`src/rtl/brightness_array_sequencer_if.sv`:
```
// Bus bundle between the block loader, the brightness systolic array and the
// output RAM on one side, and the job sequencer on the other.
interface brightness_array_sequencer_if #(
    parameter int PE_DATA_WIDTH = 16,
    parameter int DEPTH         = 4,
    parameter int ADDR_WIDTH    = 6
);
    logic                           start;
    logic [7:0]                     brightness;
    logic [PE_DATA_WIDTH*DEPTH-1:0] blk_data;
    logic                           blk_valid;
    logic                           blk_ready;
    logic [PE_DATA_WIDTH*DEPTH-1:0] pe_data;
    logic [DEPTH-1:0]               pe_valid;
    logic [PE_DATA_WIDTH-1:0]       pe_offset;
    logic [PE_DATA_WIDTH*DEPTH-1:0] arr_data;
    logic [DEPTH-1:0]               arr_valid;
    logic                           wr_en;
    logic [ADDR_WIDTH-1:0]          wr_addr;
    logic [7:0]                     wr_data;
    logic                           busy;
    logic                           done;
    logic                           err;

    // Sequencer side
    modport slave (
        input  start, brightness, blk_data, blk_valid, arr_data, arr_valid,
        output blk_ready, pe_data, pe_valid, pe_offset, wr_en, wr_addr, wr_data,
               busy, done, err
    );

    // Loader / array / RAM side
    modport master (
        output start, brightness, blk_data, blk_valid, arr_data, arr_valid,
        input  blk_ready, pe_data, pe_valid, pe_offset, wr_en, wr_addr, wr_data,
               busy, done, err
    );
endinterface

```
`src/rtl/brightness_array_sequencer.sv`:
```
// Job controller for the 4x4 brightness systolic array: takes one block at a
// time, feeds its lanes to the array with a one-cycle-per-lane diagonal skew,
// gathers the per-lane results in any order, clamps them to a byte and writes
// them to the output RAM lane by lane. Pulses done after NUM_BLOCKS blocks.
module brightness_array_sequencer #(
    parameter int PE_DATA_WIDTH = 16,
    parameter int DEPTH         = 4,
    parameter int NUM_BLOCKS    = 16,
    parameter int ADDR_WIDTH    = 6
) (
    input  logic                          clk,
    input  logic                          reset,
    brightness_array_sequencer_if.slave   bus
);
    localparam int CW = (DEPTH > 1) ? $clog2(DEPTH) : 1;
    localparam int BW = $clog2(NUM_BLOCKS + 1);

    typedef enum logic [2:0] {IDLE, FEED, ISSUE, WAIT, WRITE, DONE} state_t;

    state_t                    state_reg;
    logic [CW-1:0]             cnt_reg;       // lane counter shared by ISSUE and WRITE
    logic [CW-1:0]             cnt_inc;
    logic [BW-1:0]             blk_cnt_reg;
    logic [DEPTH-1:0]          mask_reg;
    logic [DEPTH-1:0]          pe_valid_reg;
    logic [DEPTH-1:0]          issue_next;
    logic [7:0]                brightness_reg;
    logic                      wr_en_reg;
    logic [ADDR_WIDTH-1:0]     wr_addr_reg;
    logic [ADDR_WIDTH-1:0]     blk_base;
    logic [7:0]                wr_data_reg;
    logic                      err_reg;
    logic                      accept;
    logic                      capturing;

    logic [PE_DATA_WIDTH-1:0]  blk_lane    [DEPTH];
    logic [PE_DATA_WIDTH-1:0]  arr_lane    [DEPTH];
    logic [PE_DATA_WIDTH-1:0]  hold_reg    [DEPTH];
    logic [PE_DATA_WIDTH-1:0]  res_reg     [DEPTH];
    logic [PE_DATA_WIDTH-1:0]  pe_lane_reg [DEPTH];

    // Unsigned saturation of an array result to one output byte
    function automatic logic [7:0] clamp(input logic [PE_DATA_WIDTH-1:0] v);
        return (v > PE_DATA_WIDTH'(255)) ? 8'hFF : v[7:0];
    endfunction

    genvar gi;
    generate
        for (gi = 0; gi < DEPTH; gi++) begin : g_lane
            assign blk_lane[gi] = bus.blk_data[gi*PE_DATA_WIDTH +: PE_DATA_WIDTH];
            assign arr_lane[gi] = bus.arr_data[gi*PE_DATA_WIDTH +: PE_DATA_WIDTH];
            assign bus.pe_data[gi*PE_DATA_WIDTH +: PE_DATA_WIDTH] = pe_lane_reg[gi];
        end
    endgenerate

    assign accept    = (state_reg == FEED) && bus.blk_valid;
    assign capturing = (state_reg == ISSUE) || (state_reg == WAIT);
    assign cnt_inc   = cnt_reg + CW'(1);
    assign blk_base  = ADDR_WIDTH'(blk_cnt_reg) * ADDR_WIDTH'(DEPTH);

    // Which lane gets its valid in the next cycle: lane 0 right after
    // acceptance, then one lane further per ISSUE cycle.
    always_comb begin
        issue_next = '0;
        if (accept)
            issue_next[0] = 1'b1;
        else if (state_reg == ISSUE && cnt_reg != CW'(DEPTH - 1))
            issue_next = DEPTH'(1) << cnt_inc;
    end

    // Main sequencer: state, skew registers, result capture, RAM writes
    always_ff @(posedge clk or posedge reset) begin
        if (reset) begin
            state_reg      <= IDLE;
            cnt_reg        <= '0;
            blk_cnt_reg    <= '0;
            mask_reg       <= '0;
            pe_valid_reg   <= '0;
            brightness_reg <= '0;
            wr_en_reg      <= 1'b0;
            wr_addr_reg    <= '0;
            wr_data_reg    <= '0;
            err_reg        <= 1'b0;
            for (int i = 0; i < DEPTH; i++) begin
                hold_reg[i]    <= '0;
                res_reg[i]     <= '0;
                pe_lane_reg[i] <= '0;
            end
        end else begin
            pe_valid_reg <= issue_next;
            for (int i = 0; i < DEPTH; i++) begin
                if (issue_next[i])
                    pe_lane_reg[i] <= accept ? blk_lane[i] : hold_reg[i];
                else
                    pe_lane_reg[i] <= '0;
            end

            // First arrival per lane is kept; repeats or stray results only flag err
            for (int i = 0; i < DEPTH; i++) begin
                if (bus.arr_valid[i]) begin
                    if (capturing && !mask_reg[i]) begin
                        res_reg[i]  <= arr_lane[i];
                        mask_reg[i] <= 1'b1;
                    end else begin
                        err_reg <= 1'b1;
                    end
                end
            end

            case (state_reg)
                IDLE: begin
                    if (bus.start) begin
                        state_reg      <= FEED;
                        brightness_reg <= bus.brightness;
                        blk_cnt_reg    <= '0;
                        mask_reg       <= '0;
                        err_reg        <= 1'b0;
                    end
                end
                FEED: begin
                    if (accept) begin
                        for (int i = 0; i < DEPTH; i++) hold_reg[i] <= blk_lane[i];
                        cnt_reg   <= '0;
                        state_reg <= ISSUE;
                    end
                end
                ISSUE: begin
                    if (cnt_reg == CW'(DEPTH - 1))
                        state_reg <= WAIT;
                    else
                        cnt_reg <= cnt_inc;
                end
                WAIT: begin
                    if (&mask_reg) begin
                        state_reg   <= WRITE;
                        cnt_reg     <= '0;
                        wr_en_reg   <= 1'b1;
                        wr_addr_reg <= blk_base;
                        wr_data_reg <= clamp(res_reg[0]);
                    end
                end
                WRITE: begin
                    if (cnt_reg == CW'(DEPTH - 1)) begin
                        wr_en_reg   <= 1'b0;
                        wr_addr_reg <= '0;
                        wr_data_reg <= '0;
                        blk_cnt_reg <= blk_cnt_reg + BW'(1);
                        if (blk_cnt_reg + BW'(1) == BW'(NUM_BLOCKS)) begin
                            state_reg <= DONE;
                        end else begin
                            state_reg <= FEED;
                            mask_reg  <= '0;
                        end
                    end else begin
                        cnt_reg     <= cnt_inc;
                        wr_addr_reg <= blk_base + ADDR_WIDTH'(cnt_inc);
                        wr_data_reg <= clamp(res_reg[cnt_inc]);
                    end
                end
                DONE: state_reg <= IDLE;
                default: state_reg <= IDLE;
            endcase
        end
    end

    assign bus.blk_ready = (state_reg == FEED);
    assign bus.pe_valid  = pe_valid_reg;
    assign bus.pe_offset = PE_DATA_WIDTH'(brightness_reg);
    assign bus.wr_en     = wr_en_reg;
    assign bus.wr_addr   = wr_addr_reg;
    assign bus.wr_data   = wr_data_reg;
    assign bus.busy      = (state_reg != IDLE) && (state_reg != DONE);
    assign bus.done      = (state_reg == DONE);
    assign bus.err       = err_reg;
endmodule

```
`src/flat_wrapper.sv`:
```
// flat-port wrapper written by rule: the top's interface ports become plain ports
module brightness_array_sequencer_flat 
#(
    parameter int PE_DATA_WIDTH = 16,
    parameter int DEPTH         = 4,
    parameter int NUM_BLOCKS    = 16,
    parameter int ADDR_WIDTH    = 6
)
  (clk, reset, bus_start, bus_brightness, bus_blk_data, bus_blk_valid, bus_arr_data, bus_arr_valid, bus_blk_ready, bus_pe_data, bus_pe_valid, bus_pe_offset, bus_wr_en, bus_wr_addr, bus_wr_data, bus_busy, bus_done, bus_err);
  brightness_array_sequencer_if #(.PE_DATA_WIDTH(PE_DATA_WIDTH), .DEPTH(DEPTH), .ADDR_WIDTH(ADDR_WIDTH)) bus_i ();
  input  logic clk;
  input  logic reset;
  input wire logic [$bits(bus_i.start)-1:0] bus_start;
  input wire logic [$bits(bus_i.brightness)-1:0] bus_brightness;
  input wire logic [$bits(bus_i.blk_data)-1:0] bus_blk_data;
  input wire logic [$bits(bus_i.blk_valid)-1:0] bus_blk_valid;
  input wire logic [$bits(bus_i.arr_data)-1:0] bus_arr_data;
  input wire logic [$bits(bus_i.arr_valid)-1:0] bus_arr_valid;
  output wire logic [$bits(bus_i.blk_ready)-1:0] bus_blk_ready;
  output wire logic [$bits(bus_i.pe_data)-1:0] bus_pe_data;
  output wire logic [$bits(bus_i.pe_valid)-1:0] bus_pe_valid;
  output wire logic [$bits(bus_i.pe_offset)-1:0] bus_pe_offset;
  output wire logic [$bits(bus_i.wr_en)-1:0] bus_wr_en;
  output wire logic [$bits(bus_i.wr_addr)-1:0] bus_wr_addr;
  output wire logic [$bits(bus_i.wr_data)-1:0] bus_wr_data;
  output wire logic [$bits(bus_i.busy)-1:0] bus_busy;
  output wire logic [$bits(bus_i.done)-1:0] bus_done;
  output wire logic [$bits(bus_i.err)-1:0] bus_err;
  assign bus_i.start = bus_start;
  assign bus_i.brightness = bus_brightness;
  assign bus_i.blk_data = bus_blk_data;
  assign bus_i.blk_valid = bus_blk_valid;
  assign bus_i.arr_data = bus_arr_data;
  assign bus_i.arr_valid = bus_arr_valid;
  assign bus_blk_ready = bus_i.blk_ready;
  assign bus_pe_data = bus_i.pe_data;
  assign bus_pe_valid = bus_i.pe_valid;
  assign bus_pe_offset = bus_i.pe_offset;
  assign bus_wr_en = bus_i.wr_en;
  assign bus_wr_addr = bus_i.wr_addr;
  assign bus_wr_data = bus_i.wr_data;
  assign bus_busy = bus_i.busy;
  assign bus_done = bus_i.done;
  assign bus_err = bus_i.err;
  brightness_array_sequencer #(.PE_DATA_WIDTH(PE_DATA_WIDTH), .DEPTH(DEPTH), .NUM_BLOCKS(NUM_BLOCKS), .ADDR_WIDTH(ADDR_WIDTH)) u_core (.clk(clk), .reset(reset), .bus(bus_i));
endmodule
```
`config.mk`:
```
export PLATFORM = asap7
export DESIGN_NAME = brightness_array_sequencer_flat
export DESIGN_NICKNAME = d
export VERILOG_FILES = /design/src/rtl/brightness_array_sequencer_if.sv /design/src/rtl/brightness_array_sequencer.sv /design/src/flat_wrapper.sv
export SDC_FILE = /design/constraint.sdc
export NUM_CORES = 1
export LEC_CHECK = 0
export ABC_CLOCK_PERIOD_IN_PS = 740
export BUFFER_PORTS_ARGS = -buffer_cell BUFx2_ASAP7_75t_R
export CORE_UTILIZATION = 50
export CORNER = TC
export DETAILED_ROUTE_END_ITERATION = 16
export PLACE_DENSITY = 0.8
export SYNTH_ARGS = -nofsm -noshare
export SYNTH_HDL_FRONTEND = slang
export SYNTH_SLANG_ARGS = --single-unit
```
`constraint.sdc`:
```
# times in ps, capacitances in fF
create_clock -name clk -period 740 [get_ports clk]
set_input_delay 111 -clock clk [delete_from_list [all_inputs] [get_ports clk]]
set_output_delay 111 -clock clk [all_outputs]
set_load 1 [all_outputs]
```
==> metrics, run 1 <==
slowest CP cell=DFFASRHQNx1; overall power=0.00138 W; Synth Area per Inst=0.158 µm²; drt first pass iters=4; Peak VDD IR=2.44 mV; DR vias/cell=6.44; most common cell in the netlist=DFFASRHQNx1; multi-input logic area=48.1 µm²; CTS buffer count=25; Clock transition at path regs=16 ps; worst path arrival time=572 ps; M3 wire len=1320 µm; number of setup violations in the final report=0; standard-cell rows=61; die area=354 µm²; worst-skew pair later-pin latency=97 ps; Port Buffers=238; Post-CTS Setup Bufs=0; Top delay family on crit path=simple AND/OR/NAND/NOR gates; Worst Tran Pin Value=212 ps; Mapped Cells=894; Routed WL=2800 µm; Req. time, crit path=816 ps; Die Ht=18.8 µm; fill count=1,409; Starting DRT DRC Count=250; Post-route DRC=0; share of flip-flops with an asynchronous set or reset=100%; CTS max path bufs=3; Fin. Hold Viols=0; M4 wire length=356 µm; DPL Wire Length=2070 µm; area grow syn2layout=24.0%; post-CTS sizing=0; Cell Pwr Density=7870 nW/µm²; final hold slack=28.7 ps; WL/cell=1.90 µm; post-synth top area cell=DFFASRHQNx1; wl on M2=984 µm; RePlAce Congestion=0.543; Tot GR Track Use=9.39%; post-synth cell types=36; sum of buffers and inverters on the critical path=1; Clock Sinks=218; maxcap violations=0; Tcrit/Tclk final=67.1%; synthesized area=141 µm²; Initial Util=51.3%; vias in the first global route=8,839; largest net degree at the start of global routing=156; via count=9,463; num ports=247; largest cells by area after synthesis=DFFASRHQNx1 58%, OA21x2 8.9%, NAND2x1 8.7%, OA211x2 4.6%, INVx1 3.7%; Synth top cells by count=218 x DFFASRHQNx1, 141 x NAND2x1, 123 x OA21x2; P_leak=119 nW; CP Max Fanout=102; setup TNS=0 ps; Crit. End Element=flop; Period minus WS final=496 ps; Rel. slew slack=33.9%; GR Overflow Total=0; Storage cell area=82.6 µm²; crit-path cells=AND3x1 -> NAND2x2 -> BUFx10 -> NAND2x1 -> OA211x2; RSZ-0062 raised after global routing=no; Crit Path Category=reg -> reg; antenna-violating nets left=0; ys flop type=DFFASRHQNx1; H-tree depth=1; diodes inserted=0; post-synthesis sequential area ratio=58.5%; Synth top area share=58.5%; crit-path max cell delay=127 ps; status=complete, no violations; Hold-fix buffers, CTS=0; Clock Root Buffer=BUFx4; Worst Skew=7.13 ps; #FFs+latches synth=218; Startpoint Class=flop; final-stage net count=1,475; fin. max-slew vios=0; fmax=2.01 GHz; yosys warns=1; share of cells above drive strength 1=37.5%; CTS tree=done; Placeable Area=276 µm²; type of the worst min-delay path=in -> reg; global-route wire length before repair=4430 µm; die width=18.8 µm
==> final timing paths <==
kind | from | to | slack (ps) | depth (start not counted)
hold / removal | bus_blk_data[6] | u_core.bus.pe_data[6] | 29 | 2
setup reg to reg | u_core.state_reg[1] | u_core.bus.pe_data[34] | 244 | 5
setup / recovery | u_core.state_reg[1] | u_core.bus.pe_data[34] | 244 | 5
max in group asynchronous | reset | u_core.res_reg[47] | 483 | 4
hold reg to reg | u_core.hold_reg[15] | u_core.bus.pe_data[63] | 57 | 1
min in group asynchronous | reset | u_core.bus.pe_data[8] | 32 | 2
==> cell type report <==
cell class / instances / share of cell area, %
tie: 226 / 5.64
clock inverter: 2 / 0.0915
clock buffer: 42 / 3.81
tap: 122 / 2.03
sequential: 218 / 47.1
timing repair buffer: 246 / 10.6
inverter: 126 / 3.21
multi-input combinational: 488 / 27.4
==> cells by family (layout without fill, tap and decap cells) <==
logic type,after synthesis,after routing,share of synthesized area (%)
xor gates and xnor gates,2,2,0.237
buffers and inverters,186,416,7.47
other,2,226,0.0619
AOI/OAI and AO/OA,237,237,17.7
and+or+nand+nor,249,249,16.1
DFF,218,218,58.5
==> where the power goes <==
group / leakage [nW] / switching (W) / total, W / internal (W)
logic: 71.8 / 0.000241 / 0.000511 / 0.000270
registers: 37.8 / 0.0000868 / 0.000579 / 0.000492
clock network: 9.13 / 0.000118 / 0.000289 / 0.000171
total: 119 / 0.000447 / 0.00138 / 0.000934
==> layer usage <==
layer / share of wire, % / vias to the layer above / track usage [%]
M3: 47 / 649 / 18.4
M7: 0 / - / 0
M5: 4.8 / 0 / 2.94
M4: 13 / 149 / 3.14
M6: 0 / 0 / 0
M2: 35 / 5107 / 22.0
M1: - / 3558 / -
==> per-stage QoR <==
| stage | utilization (%) | cells | setup slack [ps] | cell area, µm² |
|---|---|---|---|---|
| 2_1_floorplan | - | 1118 | 30.0 | 151 |
| 3_3_place_gp | 60.9 | 1425 | 280 | 168 |
| 3_5_place_dp | 60.9 | 1425 | 267 | 168 |
| 4_1_cts | 63.4 | 1469 | 261 | 175 |
| 5_1_grt | 63.6 | 1470 | 226 | 175 |
| 6_report | 63.6 | 1470 | 244 | 175 |
==> cells in the final DEF, fill, tap and decap left out, types with 12 or more instances in the layout <==
| master | instances |
|---|---|
| AO21x1 | 34 |
| NAND2x1 | 141 |
| AND4x1 | 12 |
| TIEHIx1 | 218 |
| BUFx8 | 32 |
| OA211x2 | 56 |
| NOR2x1 | 21 |
| BUFx2 | 243 |
| AOI21x1 | 13 |
| INVx1 | 120 |
| DFFASRHQNx1 | 218 |
| AND2x2 | 16 |
| OA21x2 | 123 |
| AND3x1 | 22 |
(Power assumes the default switching activity.)
==> run 2, diff against run 1 <==
--- a/config.mk
+++ b/config.mk
@@ -5,12 +5,13 @@
 export SDC_FILE = /design/constraint.sdc
 export NUM_CORES = 1
 export LEC_CHECK = 0
-export ABC_CLOCK_PERIOD_IN_PS = 740
+export ABC_AREA = 1
+export ABC_CLOCK_PERIOD_IN_PS = 430
 export BUFFER_PORTS_ARGS = -buffer_cell BUFx2_ASAP7_75t_R
 export CORE_UTILIZATION = 50
 export CORNER = TC
 export DETAILED_ROUTE_END_ITERATION = 16
-export PLACE_DENSITY = 0.8
+export PLACE_DENSITY = 0.83
 export SYNTH_ARGS = -nofsm -noshare
 export SYNTH_HDL_FRONTEND = slang
 export SYNTH_SLANG_ARGS = --single-unit
==> constraint.sdc (replaced) <==
# times in ps, capacitances in fF
create_clock -name clk -period 430 [get_ports clk]
set_input_delay 64.5 -clock clk [delete_from_list [all_inputs] [get_ports clk]]
set_output_delay 64.5 -clock clk [all_outputs]
set_load 1 [all_outputs]
==> metrics, run 2 <==
status=complete, no violations; die width=18.8 µm; number of setup violations in the final report=0; vias in the first global route=9,642; Storage cell area=82.6 µm²; Fin. Hold Viols=0; placed insts=1,439; diodes inserted=0; Crit Path Category=reg -> out; Peak VDD IR=4.65 mV; share of flip-flops with an asynchronous set or reset=100%; multi-input logic area=47.3 µm²; global-route wire length before repair=4770 µm; share of cells above drive strength 1=40.0%; maxcap violations=0; Post-route DRC=0; setup TNS=0 ps; slowest CP cell=DFFASRHQNx1; #FFs+latches synth=218; Tcrit/Tclk final=83.6%; crit-path cells=AND3x1 -> BUFx3 -> NOR2x1 -> BUFx2; final-stage net count=1,680; drt first pass iters=4; post-synthesis sequential area ratio=58.3%; yosys warns=1; Tot GR Track Use=10.1%; Die Ht=18.8 µm; Period minus WS final=359 ps; GR Overflow Total=0; RePlAce Congestion=0.538; Mapped Cells=891; post-synth cell types=37; CTS max path bufs=3; leading cell type in the layout, fill and taps excluded=BUFx2; CTS buffer count=26; fin. max-slew vios=0; Clock Sinks=218; Placeable Area=281 µm²; area grow syn2layout=33.4%; CTS tree=done; crit-path max cell delay=87 ps; type of the worst min-delay path=in -> reg; ys flop type=DFFASRHQNx1; synthesized area=142 µm²; Synth top cells by count=218 x DFFASRHQNx1, 170 x NOR2x1, 122 x INVx1; H-tree depth=1; CP Max Fanout=10; Crit. End Element=output port; largest net degree at the start of global routing=94; Rel. slew slack=46.5%; fmax=2.78 GHz; via count=10.1k; Worst Tran Pin Value=171 ps; most common cell in the netlist=DFFASRHQNx1; DPL Wire Length=2070 µm; Clock Root Buffer=BUFx4; RSZ-0062 raised after global routing=no; final non-filler cell total=1,676; die area=355 µm²; P_leak=126 nW; fill count=1,212; Synth Area per Inst=0.159 µm²; Routed WL=3040 µm; Worst Skew=8.55 ps; Initial Util=50.4%; Startpoint Class=flop; most frequent cells in the layout=438 x BUFx2, 218 x DFFASRHQNx1, 218 x TIEHIx1, 170 x NOR2x1, 121 x INVx1; Clock transition at path regs=16 ps; Starting DRT DRC Count=298; largest cells by area after synthesis=DFFASRHQNx1 58%, NOR2x1 10%, AO21x1 5.2%, INVx1 3.8%, AO21x2 3.1%; DR vias/cell=6.06; Cell Pwr Density=13,000 nW/µm²; worst path arrival time=295 ps; Req. time, crit path=366 ps; post-synth top area cell=DFFASRHQNx1; num ports=247; Port Buffers=238; Post-CTS Setup Bufs=0; worst-skew pair later-pin latency=97 ps; WL/cell=1.82 µm; antenna-violating nets left=0; standard-cell rows=62; Synth top area share=58.3%
-- run 2: path summary, 6_finish.rpt --
path / startpoint / endpoint / slack [ps] / cells after the start
max: u_core.state_reg[1] / bus_busy / 71 / 4
min: bus_arr_data[47] / u_core.res_reg[31] / 6 / 3
max reg2reg: u_core.state_reg[0] / u_core.bus.pe_data[33] / 84 / 8
min reg2reg: u_core.hold_reg[46] / u_core.bus.pe_data[30] / 52 / 1
max in group asynchronous: reset / u_core.res_reg[14] / 269 / 5
min in group asynchronous: reset / u_core.bus.pe_data[63] / 17 / 4
-- run 2: where the power goes --
group | internal (W) | switching (W) | total (W)
Clock | 0.000294 | 0.000204 | 0.000499
Combinational | 0.000467 | 0.000492 | 0.000959
Sequential | 0.000853 | 0.000155 | 0.00101
-- run 2: layout make-up --
type,count,share of cell area [%]
sequential,218,43.7
multi-input combinational,490,25.0
timing repair buffer,443,17.4
clock inverter,1,0.0540
clock buffer,43,3.55
tie,226,5.23
tap,124,1.91
inverter,131,3.20
-- run 2: stage by stage --
stage | cell area, µm² | worst slack, ps | total power, W | utilization [%] | hold WS (ps)
2_1_floorplan | 152 | 74.4 | 0.00180 | - | 54.0
5_1_grt | 189 | 56.2 | 0.00255 | 67.3 | -0.401
3_5_place_dp | 168 | 101 | 0.00194 | 59.8 | 58.3
3_3_place_gp | 168 | 108 | 0.00192 | 59.8 | 56.7
4_1_cts | 186 | 71.0 | 0.00245 | 66.2 | 0.318
6_report | 189 | 70.7 | 0.00247 | 67.3 | 5.95
-- run 2: logic make-up (layout without fill, tap and decap cells) --
| logic type | Yosys count | in the layout | synth area share, % |
|---|---|---|---|
| other cells | 2 | 226 | 0.0617 |
| compound gates | 201 | 201 | 14.7 |
| simple gates | 287 | 287 | 18.4 |
| flops | 218 | 218 | 58.3 |
| xor+xnor | 2 | 2 | 0.226 |
| buf+inv | 181 | 618 | 8.27 |
-- run 2: metal layers --
metal / part of all wire (%) / vias up / GRT usage, % / wire [µm]
M6: 0 / 0 / 0 / 0
M1: - / 3833 / - / -
M4: 13 / 131 / 3.14 / 393
M7: 0 / - / 0 / 0
M3: 50 / 786 / 20.8 / 1530
M2: 33 / 5399 / 23.1 / 1010
M5: 3.6 / 0 / 2.52 / 111
-- run 2: repair_timing --
item,4_1_cts,5_1_grt
resized for setup,0,0
hold endpoints to repair,182,51
hold buffers,154,39
endpoints found under the setup margin,0,0
-- run 2: worst max-delay path, delay by kind of cell, from the launching register on --
kind	cells	cell delay, ps
buf+inv	2	54
simple gates	2	55
flops	1	87
==> run 3, diff against run 2 <==
--- a/config.mk
+++ b/config.mk
@@ -5,13 +5,13 @@
 export SDC_FILE = /design/constraint.sdc
 export NUM_CORES = 1
 export LEC_CHECK = 0
-export ABC_AREA = 1
-export ABC_CLOCK_PERIOD_IN_PS = 430
+export ABC_AREA = 0
+export ABC_CLOCK_PERIOD_IN_PS = 365
 export BUFFER_PORTS_ARGS = -buffer_cell BUFx2_ASAP7_75t_R
 export CORE_UTILIZATION = 50
 export CORNER = TC
 export DETAILED_ROUTE_END_ITERATION = 16
-export PLACE_DENSITY = 0.83
+export PLACE_DENSITY = 0.8
 export SYNTH_ARGS = -nofsm -noshare
 export SYNTH_HDL_FRONTEND = slang
 export SYNTH_SLANG_ARGS = --single-unit
==> constraint.sdc (replaced) <==
# times in ps, capacitances in fF
create_clock -name clk -period 365 [get_ports clk]
set_input_delay 54.75 -clock clk [delete_from_list [all_inputs] [get_ports clk]]
set_output_delay 54.75 -clock clk [all_outputs]
set_load 1 [all_outputs]
==> metrics, run 3 (same netlist as run 1, synthesis figures left out) <==
status=complete, no violations; R2R cell count=4; num ports=247; Placeable Area=276 µm²; Cell Pwr Density=14,900 nW/µm²; Tcrit/Tclk final=96.5%; fill count=1,166; CP Max Fanout=17; worst path arrival time=297 ps; post-CTS sizing=0; Sw Ratio=32.6%; RSZ-0062 raised after global routing=no; die width=18.8 µm; final-stage net count=1,758; CTS buffer count=26; Top delay family on crit path=buffers and inverters; fin. max-slew vios=0; via count=11.1k; R2R Setup Slk=45 ps; sequential power share=40.1%; DR vias/cell=6.31; P_int=0.00197 W; Worst Tran Pin Value=162 ps; Clock transition at path regs=16 ps; Area after DPL=169 µm²; Post-route DRC=0; global-route wire length before repair=5250 µm; largest net degree at the start of global routing=68; CTS max path bufs=3; slowest CP cell=DFFASRHQNx1; design area=196 µm²; setup TNS=0 ps; sw power=0.000949 W; antenna-violating nets left=0; most frequent cells in the layout=516 x BUFx2, 218 x DFFASRHQNx1, 218 x TIEHIx1, 141 x NAND2x1, 123 x OA21x2; diodes inserted=0; H-tree depth=1; crit-path max cell delay=67 ps; crit-path cells=INVx2 -> AND3x1 -> BUFx3 -> BUFx2; type of the worst min-delay path=in -> async; area grow syn2layout=38.7%; P_leak=139 nW; Fin. Hold Viols=0; drt first pass iters=4; Crit Path Category=reg -> out; Rel. slew slack=49.2%; Clock Sinks=218; Port Buffers=238; share of total power in the clock network=21.0%; Reg-to-Reg End=u_core.bus.pe_data[62]; Routed WL=3300 µm; CTS tree=done; Startpoint Class=flop; Period minus WS final=352 ps; leading cell type in the layout, fill and taps excluded=BUFx2; die area=354 µm²; Req. time, crit path=310 ps; DPL Wire Length=2160 µm; Die Ht=18.8 µm; Tot GR Track Use=11.1%; Clock Root Buffer=BUFx4; RR Startpoint=u_core.cnt_reg[0]; maxcap violations=0; Crit. End Element=output port; Initial Util=51.3%; standard-cell rows=61; Peak VDD IR=5.50 mV; share of cells above drive strength 1=48.4%; Starting DRT DRC Count=248; GR Overflow Total=0; number of setup violations in the final report=0; vias in the first global route=10.7k; Logic pwr share=38.8%; worst-skew pair later-pin latency=99 ps; RePlAce Congestion=0.543; fmax=2.84 GHz; sum of buffers and inverters on the critical path=3; WL/cell=1.88 µm; Worst Skew=7.69 ps
==> run 3: worst register-to-register path, stage delays in order (launching register included) <==
cell and delay [ps]:
DFFASRHQNx1 109, INVx1 46, OR3x1 71, INVx2 40
OA211x2 33
==> run 3: area by class of cell <==
type / count / area [µm²] / area share (%)
clock buffers: 47 / 7.20 / 3.67
multi-input cells: 488 / 48.1 / 24.5
inverters: 126 / 5.66 / 2.88
well taps: 122 / 3.56 / 1.81
flip-flops and latches: 218 / 82.6 / 42.1
tie cells: 226 / 9.89 / 5.04
repair buffers: 528 / 39.1 / 19.9
==> run 3: layer usage <==
metal | GRT usage [%] | wire (µm) | up-vias
M7 | 0 | 0 | -
M6 | 0 | 0 | 0
M5 | 3.06 | 144 | 0
M4 | 2.98 | 368 | 159
M3 | 24.1 | 1710 | 802
M2 | 23.9 | 1080 | 5993
M1 | - | - | 4126
==> run 3: metrics by stage <==
step | hold WS (ps) | worst slack [ps] | std cells | utilization [%] | power [W]
2_1_floorplan | 54.9 | 19.1 | 1118 | - | 0.00206
3_3_place_gp | 59.0 | 48.4 | 1437 | 61.3 | 0.00222
3_5_place_dp | 59.3 | 43.3 | 1437 | 61.3 | 0.00224
4_1_cts | 0.276 | 15.5 | 1751 | 71.0 | 0.00290
5_1_grt | 0.229 | 2.22 | 1755 | 71.1 | 0.00300
6_report | 5.91 | 12.9 | 1755 | 71.1 | 0.00292
==> run 3: power groups by stage <==
stage / sequential (W) / clock [W] / combinational [W]
floorplan: 0.00116 / 0 / 0.000904
global route: 0.00118 / 0.000640 / 0.00118
finish: 0.00117 / 0.000613 / 0.00113
global placement: 0.00118 / 0 / 0.00104
CTS: 0.00117 / 0.000614 / 0.00112
detailed placement: 0.00119 / 0 / 0.00106
==> run 3: repair_timing <==
item | 4_1_cts | 5_1_grt
endpoints found under the setup margin | 1 | 0
endpoints found under the hold margin | 233 | 4
hold buffers | 265 | 4
setup buffers | 2 | 0
==> run 3: worst max path at each step <==
stage / slack [ps] / to / startpoint / cells after the start
floorplan: 19 / u_core.blk_cnt_reg[0] / reset / 1
global placement: 48 / u_core.bus.pe_data[49] / u_core.state_reg[1] / 5
detailed placement: 43 / u_core.bus.pe_data[62] / u_core.state_reg[1] / 5
CTS: 15 / bus_blk_ready / u_core.state_reg[0] / 4
global route: 2 / bus_blk_ready / u_core.state_reg[0] / 4
finish: 13 / bus_blk_ready / u_core.state_reg[0] / 4
